`config.mk`:
```
export PLATFORM = asap7
export DESIGN_NAME = ex_stage_controller
export DESIGN_NICKNAME = d
export VERILOG_FILES = /design/src/rtl/ex_stage_controller.sv
export SDC_FILE = /design/constraint.sdc
export NUM_CORES = 1
export LEC_CHECK = 0
export BUFFER_PORTS_ARGS = -buffer_cell BUFx2_ASAP7_75t_R
export CORE_UTILIZATION = 45
export CORNER = BC
export CTS_CLUSTER_DIAMETER = 5
export DETAILED_ROUTE_END_ITERATION = 12
export GPL_TIMING_DRIVEN = 1
export PLACE_DENSITY = 0.67
export SYNTH_ARGS = -nofsm -noshare
export SYNTH_HDL_FRONTEND = slang
export SYNTH_SLANG_ARGS = --single-unit
```
`constraint.sdc`:
```
# times in ps, capacitances in fF
create_clock -name clk -period 340 [get_ports clk]
set_clock_uncertainty 20 [all_clocks]
set_input_delay 17 -clock clk [delete_from_list [all_inputs] [get_ports clk]]
set_output_delay 17 -clock clk [all_outputs]
set_load 0.5 [all_outputs]
```
`src/rtl/ex_stage_controller.sv`:
```
// Execute-stage sequencer: retires single-cycle ops at once, holds the pipe for
// multi-cycle mul/div/mod, raises flush on taken branches and counts events.
module ex_stage_controller #(
    parameter int MUL_CYCLES = 3,
    parameter int DIV_CYCLES = 8,
    parameter int CNT_W      = 32
) (
    input  logic             clk,
    input  logic             reset,
    input  logic             in_valid,
    input  logic             isMul,
    input  logic             isDiv,
    input  logic             isMod,
    input  logic             isBranchTaken,
    input  logic             ma_stall,
    output logic             stall,
    output logic             flush,
    output logic             ex_latch_en,
    output logic             mawb_valid,
    output logic             busy,
    output logic [CNT_W-1:0] retired_cnt,
    output logic [CNT_W-1:0] stall_cnt,
    output logic [CNT_W-1:0] flush_cnt
);

    typedef enum logic {
        IDLE,
        MULTI
    } stateT;

    // The accept cycle and the final latch cycle each consume one cycle of occupancy.
    localparam logic [7:0]       MUL_RELOAD = 8'(MUL_CYCLES - 2);
    localparam logic [7:0]       DIV_RELOAD = 8'(DIV_CYCLES - 2);
    localparam logic [CNT_W-1:0] CNT_ONE    = {{(CNT_W-1){1'b0}}, 1'b1};

    stateT      state, nextState;
    logic [7:0] cnt, nextCnt;
    logic       latDiv, nextLatDiv;
    logic       multiOp, useDiv;

    assign multiOp = isMul | isDiv | isMod;
    assign useDiv  = isDiv | isMod;

    always_comb begin
        nextState   = state;
        nextCnt     = cnt;
        nextLatDiv  = latDiv;
        stall       = 1'b0;
        ex_latch_en = 1'b0;
        case (state)
            IDLE: begin
                if (in_valid) begin
                    if (multiOp) begin
                        stall      = 1'b1;
                        nextState  = MULTI;
                        nextCnt    = useDiv ? DIV_RELOAD : MUL_RELOAD;
                        nextLatDiv = useDiv;
                    end else begin
                        ex_latch_en = !ma_stall;
                        stall       = ma_stall;
                    end
                end
            end
            MULTI: begin
                if (cnt != 8'd0) begin
                    stall   = 1'b1;
                    nextCnt = cnt - 8'd1;
                end else if (ma_stall) begin
                    stall = 1'b1;
                end else begin
                    ex_latch_en = 1'b1;
                    nextState   = IDLE;
                end
            end
            default: nextState = IDLE;
        endcase
        // Reset must silence the pipeline controls in the same cycle it is seen.
        if (reset) begin
            stall       = 1'b0;
            ex_latch_en = 1'b0;
        end
    end

    assign flush = ex_latch_en & isBranchTaken;
    assign busy  = (state == MULTI) & !reset;

    always_ff @(posedge clk) begin
        if (reset) begin
            state       <= IDLE;
            cnt         <= 8'd0;
            latDiv      <= 1'b0;
            mawb_valid  <= 1'b0;
            retired_cnt <= '0;
            stall_cnt   <= '0;
            flush_cnt   <= '0;
        end else begin
            state      <= nextState;
            cnt        <= nextCnt;
            latDiv     <= nextLatDiv;
            mawb_valid <= ex_latch_en;
            if (ex_latch_en) retired_cnt <= retired_cnt + CNT_ONE;
            if (stall)       stall_cnt   <= stall_cnt + CNT_ONE;
            if (flush)       flush_cnt   <= flush_cnt + CNT_ONE;
        end
    end

    // The remaining count can never exceed the reload of the op class that was accepted.
    always_ff @(posedge clk) begin
        if (!reset && state == MULTI)
            assert (cnt <= (latDiv ? DIV_RELOAD : MUL_RELOAD));
    end

endmodule

```
After elaboration in Yosys (flattened, before gate mapping)
Cells that the tools add are included.
Word-level totals
  output and inout bits: 101
  ROM bits: 0
  memories kept: 0
  bits in writable memories: 0
  latch bits: 0
  bits in registers: 106
  word-level logic and storage cells: 43
Operators by class
  order comparisons: 0
  add/sub/neg operators: 4
  multiplexer cells: 20
  reduce and logical (&&, ||, !) cells: 4
  shift operators: 0
  equality and inequality tests: 3
  divide/modulo/power cells: 0
  multipliers: 0
  bitwise logic cells: 6
Operator list (count)
  $add A32 B1 Y32 const B: 3
  $mux W8: 3
  $pmux W8 S2: 1
  $mux W1: 12
  $reduce_bool A8 Y1: 1
  $sub A8 B1 Y8 const B: 1
  $pmux W1 S2: 3
  $ne A2 B2 Y1 const B: 2
  $mux W3: 1
  $or A1 B1 Y1: 3
  $reduce_and A3 Y1: 1
  $and A1 B1 Y1: 2
  $logic_not A1 Y1: 2
  $ne A2 B1 Y1 const B: 1
  $not A1 Y1: 1

Depth between registers and ports, before layout
Gate-level depths: netlist of run 1.
  word-level depth: 7
  mapped depth: 8
  mapped depth without buffers: 6

Worst setup path after synthesis of run 1
No wires, ideal clock.
  kind: reg2reg
  start point: register stall_cnt[6]
  end point: register stall_cnt[28]
  slack: 98.3 ps
  clock period less this slack: 241.7 ps
  arrival: 206.7 ps
  buffers on the path: 3
  stages on the path, launching flop included: 9
  cells stage by stage: DFFHQNx1 > OR4x1 > BUFx6f > OR4x1 > BUFx6f > NOR2x1 > BUFx3 > AND5x1 > AO21x2
On the way
  cells in the longest elaborated chain, start to end: 1
RTL lines
  start, declared: line 22  | output logic [CNT_W-1:0] stall_cnt,
  start signal, assigned: line 102  | if (stall) stall_cnt <= stall_cnt + CNT_ONE;
  $add A32 B1 Y32: line 102
Every way passes these cells.
A chain may end at the register's enable or synchronous reset.

Worst setup path in the final report of run 1
  start point: register state
  end point: output port ex_latch_en
On the way
  cells in the longest elaborated chain, start to end: 3
RTL lines
  start, declared: line 36  | stateT state, nextState;
  start signal, assigned: line 97  | state <= nextState;
  $not A1 Y1
  $pmux W1 S2 *: line 50  | case (state)
  $mux W1 *: line 78  | if (reset) begin
  end, declared: line 18  | output logic ex_latch_en,
Mark *: on every way between the ends. The rest lies on a longest branch, timed or not.

==> results.py, run 1 <==
metrics = {
    "critical_path": {
        "crit_type": "flip-flop to output port",
        "end_kind": "output port",
        "worstPathArrival_ps": 275,
        "cp_max_fo": 13,
        "setup.worst_path.start_class": "flip-flop",
        "required_ps": 303,
    },
    "synth": {
        "yosys.area.top_type": "DFFHQNx1",
        "yosys.cell_types.count": 40,
        "yosys_warnings": 1,
        "syn-instance-count": 735,
        "syn-num-nets": 743,
        "ys_seq_area_frac": 0.351,
        "netlist_area_um2": 88.0,
        "yosysTopAreaCellShare": 0.351,
        "synth_area_leaders": "DFFHQNx1, INVx1, NOR2x1, OR3x1, OR4x1",
        "syn_area_per_cell_um2": 0.120,
        "ys_seq_elements": 106,
    },
    "run": {
        "max-cap-violations": 0,
    },
    "clock_network": {
        "clk_pin_slew_ps": 23,
        "cts_tree": "done",
        "postCtsSetupBuffers": 0,
        "cts_max_path_buffers": 2,
        "clock_sinks": 106,
        "cts_hold_buf": 12,
        "cts-resized-gates": 0,
        "cts_max_level": 3,
        "clk_latency_ps": 51,
        "root_buffer": "BUFx4",
        "numCtsBuffers": 9,
    },
    "power_and_ir_drop": {
        "powerDensity_nw_per_um2": 9810,
        "ir_worst_vdd_uv": 2640,
        "leakagePower_uw": 0.0627,
    },
    "drt": {
        "dr_total_vias": 6922,
        "dr.pass1.iters": 4,
        "drt-wirelength-per-cell_um": 2.06,
        "avgViaCountPerCell": 7.36,
        "wl_um": 1940,
        "drtIter0Drc": 155,
        "postRouteAntennaNets": 0,
        "drc": 0,
    },
    "finish": {
        "diodes": 0,
        "mostFrequentLayoutCell": "BUFx2",
        "drive_gt1_frac": 0.317,
        "layout_common_cells": "BUFx2, INVx1, DFFHQNx1",
        "layout.nets": 841,
        "area_delta_synth_final_pct": 12.7,
    },
    "global_route": {
        "grt_pass1_wl_um": 3070,
        "overflow": 0,
        "grtUsageTotal": 0.0899,
        "grt_max_degree": 67,
        "grt_pass1_vias": 6504,
    },
    "sta": {
        "period_share": 0.919,
        "worst_slew_pin_slew_ps": 118,
        "maxSlewViolCount": 0,
        "maxSlewHeadroom": 0.632,
        "period_minus_slack_ps": 312,
        "hold_viol_final": 0,
        "rsz0062_at_grt": "no",
        "setup_tns_ps": 0,
        "setup_ws_ps": 27.6,
        "fmax_mhz": 3200,
        "final-setup-viol-count": 0,
    },
    "place": {
        "io_buffer_count": 108,
        "pre_cts_slack_ps": 62.3,
        "dp.final_hpwl_um": 1420,
        "routabilityCongestion": 0.565,
    },
    "floorplanning": {
        "start_util": 0.459,
        "fp-row-count": 51,
        "die_width_um": 16.0,
        "ios": 109,
        "fp.dieH_um": 16.0,
        "die_area_um2": 256,
        "core_um2": 192,
    },
    "run_status": {
        "status": "complete, no violations",
    },
    "worst_hold_path": {
        "hold_path.class": "primary input to flip-flop",
    },
}
==> layout make-up <==
cell class	instances	area, µm²
inverters	118	5.18
fillers	1047	92.6
repair buffers	123	9.07
well taps	102	2.97
clock buffers	15	2.41
clock inverters	1	0.0729
multi-input cells	475	48.7
flip-flops and latches	106	30.9
==> cells in the mapped netlist <==
cell      count
AO221x1       1
NAND2x1       9
OA211x2      31
BUFx2        24
INVx1       117
OR4x1        46
NOR2x1       58
XNOR2x2      10
INVx2         1
AOI22x1       1
OR3x1        57
BUFx6f        5
OR4x2         2
OR3x2         1
AO32x1        1
AND4x1       10
DFFHQNx1    106
AND2x2       25
BUFx4f        1
AOI21x1      10
XOR2x2        2
AO211x2       1
AND3x1       35
NOR3x1        7
OAI21x1      29
OA21x2       14
AO31x2        1
AOI211x1      8
OR3x4         5
AND5x1       10
AO21x2        4
AO21x1       46
OR5x1        13
OAI22x1       3
NAND3x1       1
OR2x2        29
BUFx12f       1
BUFx3         5
OR2x6         1
AO22x1        4
==> worst paths after layout <==
check,from,end,slack [ps],cells after the start
worst max register to register,state$_SDFF_PP0_,stall_cnt[6]$_SDFFE_PP0P_,58,5
worst max-delay path,state$_SDFF_PP0_,ex_latch_en,28,5
worst min-delay path,ma_stall,state$_SDFF_PP0_,6,5
worst min register to register,stall_cnt[7]$_SDFFE_PP0P_,stall_cnt[7]$_SDFFE_PP0P_,20,1
==> metal layers <==
metal	GRT usage	vias to the layer above	wire length, µm
M7	0	-	0
M6	0	0	0
M5	0.0256	0	57
M4	0.0236	69	178
M3	0.178	397	936
M2	0.210	3708	768
M1	-	2748	-
==> worst max-delay path, cell delays in order (launching register included) <==
cell and delay [ps]:
DFFHQNx1 73, NOR2x1 28, NAND3x1 39, AO21x2 40, INVx2 20, BUFx2 19
==> metrics by stage <==
step | std cells | total power (µW) | cell area (µm²) | hold WS, ps | utilization
finish | 940 | 974 | 99.3 | 5.77 | 0.517
global route | 940 | 996 | 99.3 | 3.20 | 0.517
CTS | 940 | 977 | 99.3 | 3.41 | 0.517
detailed placement | 912 | 638 | 95.9 | 19.8 | 0.500
global placement | 912 | 636 | 95.9 | 18.6 | 0.500
floorplan | 735 | 622 | 88.0 | 6.98 | -
==> sequential cells by signal (all words and copies together) (netlist names) <==
register,count
stall_cnt,32
cnt,8
retired_cnt,32
mawb_valid,1
state,1
flush_cnt,32
==> cells by family after synthesis <==
group	Yosys count	share of synthesized area
flip-flops	106	0.351
XOR/XNOR	12	0.0219
AND/OR/NAND/NOR	309	0.335
AO/OA/AOI/OAI	154	0.196
buffers and inverters	154	0.0962
==> power breakdown <==
| group | internal [µW] | total (µW) | switching, µW |
|---|---|---|---|
| Combinational | 53.7 | 128 | 74.6 |
| Clock | 190 | 351 | 161 |
| Sequential | 481 | 494 | 13.0 |
| Total | 725 | 974 | 249 |
Power figures use the tool's default switching activity.
==> run 2: changes to the inputs <==
- SETUP_SLACK_MARGIN: not set -> 50.0
==> results.py, run 2 (synthesis gave the netlist of run 1 again) <==
metrics = {
    "drt": {
        "drtIter0Drc": 145,
        "postRouteAntennaNets": 0,
        "route.m3.wl_um": 947,
        "drt-wirelength-per-cell_um": 2.07,
        "drc": 0,
        "dr.pass1.iters": 4,
        "wl_um": 1950,
        "wl_m2_um": 772,
        "wl_m4_um": 168,
        "avgViaCountPerCell": 7.42,
        "dr_total_vias": 6985,
    },
    "clock_network": {
        "cts_max_level": 3,
        "cts_tree": "done",
        "numCtsBuffers": 9,
        "clk_pin_slew_ps": 23,
        "clk_latency_ps": 51,
        "root_buffer": "BUFx4",
        "clock_sinks": 106,
        "cts_max_path_buffers": 2,
    },
    "sta": {
        "worst_slew_pin_slew_ps": 116,
        "setup_tns_ps": 0,
        "fmax_mhz": 3670,
        "rsz0062_at_grt": "no",
        "period_share": 0.800,
        "final-setup-viol-count": 0,
        "maxSlewHeadroom": 0.638,
        "hold_viol_final": 0,
        "period_minus_slack_ps": 272,
        "maxSlewViolCount": 0,
    },
    "finish": {
        "reg_top3": "flush_cnt: 32 flops, retired_cnt: 32 flops, stall_cnt: 32 flops",
        "drive_gt1_frac": 0.322,
        "multi_input_comb_area_um2": 48.7,
        "stdcell_count": 941,
        "fin_area_um2": 99.4,
        "mostFrequentLayoutCell": "BUFx2",
        "area_delta_synth_final_pct": 12.9,
        "fin_util": 0.518,
        "layout.nets": 842,
        "final-seq-area_um2": 30.9,
        "diodes": 0,
        "nFillCells": 1045,
        "layout_common_cells": "BUFx2, INVx1, DFFHQNx1",
    },
    "critical_path": {
        "crit_family": "simple AND/OR/NAND/NOR gates",
        "path_cells": "AND4x2 -> AND3x1 -> OR3x1 -> INVx2 -> BUFx2",
        "cp_slowest_cell": "DFFHQNx1",
        "required_ps": 303,
        "r2r_start": "stall_cnt[6]$_SDFFE_PP0P_",
        "setup.worst_path.start_class": "flip-flop",
        "rr_worst_depth": 5,
        "crit_type": "flip-flop to output port",
        "cp_max_fo": 11,
        "r2r_slack_ps": 73,
        "end_kind": "output port",
        "worstPathArrival_ps": 235,
        "crit_buf_inv": 2,
        "rr_endpoint": "stall_cnt[28]$_SDFFE_PP0P_",
        "critPathMaxStageDelay_ps": 51,
    },
    "place": {
        "dp_cells": 912,
        "placed_area_um2": 95.9,
        "routabilityCongestion": 0.565,
        "io_buffer_count": 108,
        "dp.final_hpwl_um": 1420,
    },
    "floorplanning": {
        "die_width_um": 16.0,
        "ios": 109,
        "fp-row-count": 51,
        "start_util": 0.459,
        "die_area_um2": 256,
        "fp.dieH_um": 16.0,
        "core_um2": 192,
    },
    "power_and_ir_drop": {
        "powerDensity_nw_per_um2": 9810,
        "leakagePower_uw": 0.0630,
        "ir_worst_vdd_uv": 2680,
    },
    "worst_hold_path": {
        "worstHoldPathCells": 5,
        "hold_path.class": "primary input to flip-flop",
        "min_from": "in_valid",
        "worstHoldEndpoint": "cnt[4]$_SDFFE_PP0P_",
    },
    "global_route": {
        "grt_pass1_wl_um": 3080,
        "grt_pass1_vias": 6521,
        "grt_max_degree": 67,
        "grtUsageTotal": 0.0902,
        "overflow": 0,
    },
    "run_status": {
        "status": "complete, no violations",
    },
    "run": {
        "max-cap-violations": 0,
    },
}
[run 2: final cells by class]
class	instances	area share
sequential	106	0.311
inverter	118	0.0522
timing repair buffer	124	0.0921
clock buffer	15	0.0242
multi-input combinational	475	0.490
tap	102	0.0299
clock inverter	1	0.000733
[run 2: timing repair]
item / 4_1_cts / 5_1_grt
setup endpoints to repair: 2 / 1
gates resized for setup: 2 / 1
pin swaps: 1 / 0
hold buffers: 12 / 0
setup buffers: 1 / 0
cloned: 0 / 0
endpoints found under the hold margin: 19 / 0
[run 2: how the worst max path moves through the flow]
stage,startpoint,slack (ps),end,cells past startpoint
3_5_place_dp,state$_SDFF_PP0_,62,stall_cnt[6]$_SDFFE_PP0P_,5
6_report,cnt[1]$_SDFFE_PP0P_,68,stall,5
4_1_cts,cnt[6]$_SDFFE_PP0P_,54,stall,5
5_1_grt,cnt[6]$_SDFFE_PP0P_,55,stall,5
2_1_floorplan,stall_cnt[6]$_SDFFE_PP0P_,98,stall_cnt[28]$_SDFFE_PP0P_,8
3_3_place_gp,state$_SDFF_PP0_,68,stall_cnt[6]$_SDFFE_PP0P_,5
[run 2: through the flow]
stage / power (µW) / hold WS (ps) / worst slack (ps)
4_1_cts: 978 / 3.41 / 53.6
3_3_place_gp: 636 / 18.6 / 67.8
3_5_place_dp: 638 / 19.8 / 62.3
6_report: 975 / 5.76 / 67.9
2_1_floorplan: 622 / 6.98 / 98.3
5_1_grt: 997 / 3.98 / 54.9
[run 2: layer usage]
| layer | vias to the layer above | GRT usage | part of all wire |
|---|---|---|---|
| M3 | 389 | 0.179 | 0.49 |
| M7 | - | 0 | 0 |
| M2 | 3776 | 0.211 | 0.40 |
| M5 | 0 | 0.0256 | 0.031 |
| M6 | 0 | 0 | 0 |
| M4 | 70 | 0.0236 | 0.086 |
| M1 | 2750 | - | - |
[run 2: power by group]
group	internal, µW	switching (µW)	total [µW]
clock network	190	161	352
registers	481	13.0	494
logic	54.3	74.8	129
total	726	249	975
[run 2: worst reg2reg max path, stage by stage (launching register included)]
cell and delay, ps:
DFFHQNx1 49, OR4x1 47, OR4x1 52, NOR2x1 43
AND5x1 37, AO21x2 13
==> run 3: changes to the inputs <==
- PLACE_DENSITY: 0.67 -> 0.7
- clock period: 340 -> 220 ps (I/O delays scaled with it)
==> results.py, run 3 (synthesis gave the netlist of run 1 again) <==
metrics = {
    "place": {
        "routabilityCongestion": 0.543,
        "dp.final_hpwl_um": 1510,
        "placed_area_um2": 109,
        "pre_cts_slack_ps": -1.57,
        "io_buffer_count": 108,
    },
    "run_status": {
        "violations": "negative setup slack",
        "status": "finished, violations left",
    },
    "floorplanning": {
        "ios": 109,
        "die_width_um": 16.0,
        "fp.dieH_um": 16.0,
        "die_area_um2": 256,
        "fp-row-count": 51,
        "core_um2": 192,
        "start_util": 0.459,
    },
    "finish": {
        "fin_area_um2": 125,
        "reg_top3": "flush_cnt: 32 flops, retired_cnt: 32 flops, stall_cnt: 32 flops",
        "mostFrequentLayoutCell": "BUFx3",
        "layout_common_cells": "BUFx3, BUFx2, DFFHQNx1",
        "diodes": 0,
        "area_delta_synth_final_pct": 42.2,
        "layout.nets": 1062,
        "drive_gt1_frac": 0.521,
    },
    "critical_path": {
        "worstPathArrival_ps": 209,
        "cp_max_fo": 4,
        "crit_type": "flip-flop to output port",
        "setup.worst_path.start_class": "flip-flop",
        "end_kind": "output port",
        "r2r_slack_ps": -13,
        "required_ps": 189,
    },
    "drt": {
        "drt-wirelength-per-cell_um": 1.90,
        "dr_total_vias": 7952,
        "drc": 0,
        "avgViaCountPerCell": 6.85,
        "wl_um": 2200,
        "dr.pass1.iters": 4,
        "top_layer_used": "M5",
        "route.m3.wl_um": 1080,
        "wl_m4_um": 196,
        "postRouteAntennaNets": 0,
        "wl_m2_um": 854,
        "drtIter0Drc": 135,
    },
    "sta": {
        "rsz0062_at_grt": "yes",
        "fmax_mhz": 4170,
        "setup_ws_ps": -19.7,
        "period_share": 1.09,
        "worst_slew_pin_slew_ps": 83.7,
        "maxSlewHeadroom": 0.738,
        "maxSlewViolCount": 0,
        "final-setup-viol-count": 48,
        "whs_ps": 2.30,
        "period_minus_slack_ps": 240,
        "setup_tns_ps": -370,
        "hold_viol_final": 0,
    },
    "clock_network": {
        "cts_max_path_buffers": 2,
        "cts_max_level": 3,
        "clk_pin_slew_ps": 25,
        "cts_tree": "done",
        "root_buffer": "BUFx4",
        "clock_sinks": 106,
        "numCtsBuffers": 9,
        "clk_latency_ps": 52,
    },
    "power_and_ir_drop": {
        "ir_worst_vdd_uv": 4990,
        "powerDensity_nw_per_um2": 12900,
        "leakagePower_uw": 0.102,
    },
    "global_route": {
        "grtUsageTotal": 0.102,
        "grt_pass1_wl_um": 3440,
        "grt_max_degree": 67,
        "grt_pass1_vias": 7272,
        "overflow": 0,
    },
    "run": {
        "max-cap-violations": 0,
    },
    "worst_hold_path": {
        "hold_path.class": "primary input to flip-flop",
    },
}
-- run 3: changes by cell type in the layout (fill, tap and decap cells not counted), moves of 7 or more --
cell | before | now
INVx1 | 116 | 91
BUFx6f | 1 | 54
OR3x1 | 57 | 50
NOR2x2 | 0 | 10
OR3x2 | 1 | 8
NOR2x1 | 58 | 50
BUFx2 | 122 | 113
BUFx3 | 3 | 169
INVx2 | 2 | 24
-- run 3: timing repair --
action,in CTS,in global routing
gates cloned,8,1
pin swaps,78,42
endpoints found under the setup margin,116,142
endpoints found under the hold margin,41,0
resized for setup,78,52
hold buffers,16,0
setup buffers,53,34
-- run 3: critical path: stages (launching register included) --
cell      delay [ps]
DFFHQNx1          42
AND4x1            18
BUFx6f            15
AND3x4            17
OR3x2             27
INVx2             11
BUFx6f            14
BUFx6f            11
-- run 3: power breakdown --
part           switching (µW)  total (µW)  internal (µW)
clock network             285         470            185
registers                8.20         752            744
logic                     175         398            223
total                     469        1620           1150
-- run 3: routing by layer --
metal  track usage  up-vias
M3           0.207      474
M1               -     3199
M5          0.0272        0
M6               0        0
M4          0.0169       80
M7               0        -
M2           0.241     4199
-- run 3: path summary, 6_finish.rpt --
path / startpoint / depth (start not counted) / end
worst max register to register: cnt[1]$_SDFFE_PP0P_ / 10 / flush_cnt[18]$_SDFFE_PP0P_
worst min register to register: flush_cnt[29]$_SDFFE_PP0P_ / 1 / flush_cnt[29]$_SDFFE_PP0P_
worst min-delay path: reset / 5 / flush_cnt[2]$_SDFFE_PP0P_
worst max-delay path: cnt[1]$_SDFFE_PP0P_ / 7 / stall
-- run 3: final cells by class --
class	instances	area [µm²]
clock buffers	10	1.36
clock inverters	6	1.06
fillers	1025	66.6
inverters	118	5.61
multi-input cells	482	52.2
flip-flops and latches	106	31.0
well taps	102	2.97
repair buffers	337	31.0
-- run 3: metrics by stage --
step / utilization / cells / power [µW]
floorplan: - / 735 / 980
global placement: 0.567 / 1033 / 1050
detailed placement: 0.567 / 1033 / 1050
CTS: 0.630 / 1126 / 1590
global route: 0.653 / 1161 / 1660
finish: 0.653 / 1161 / 1620
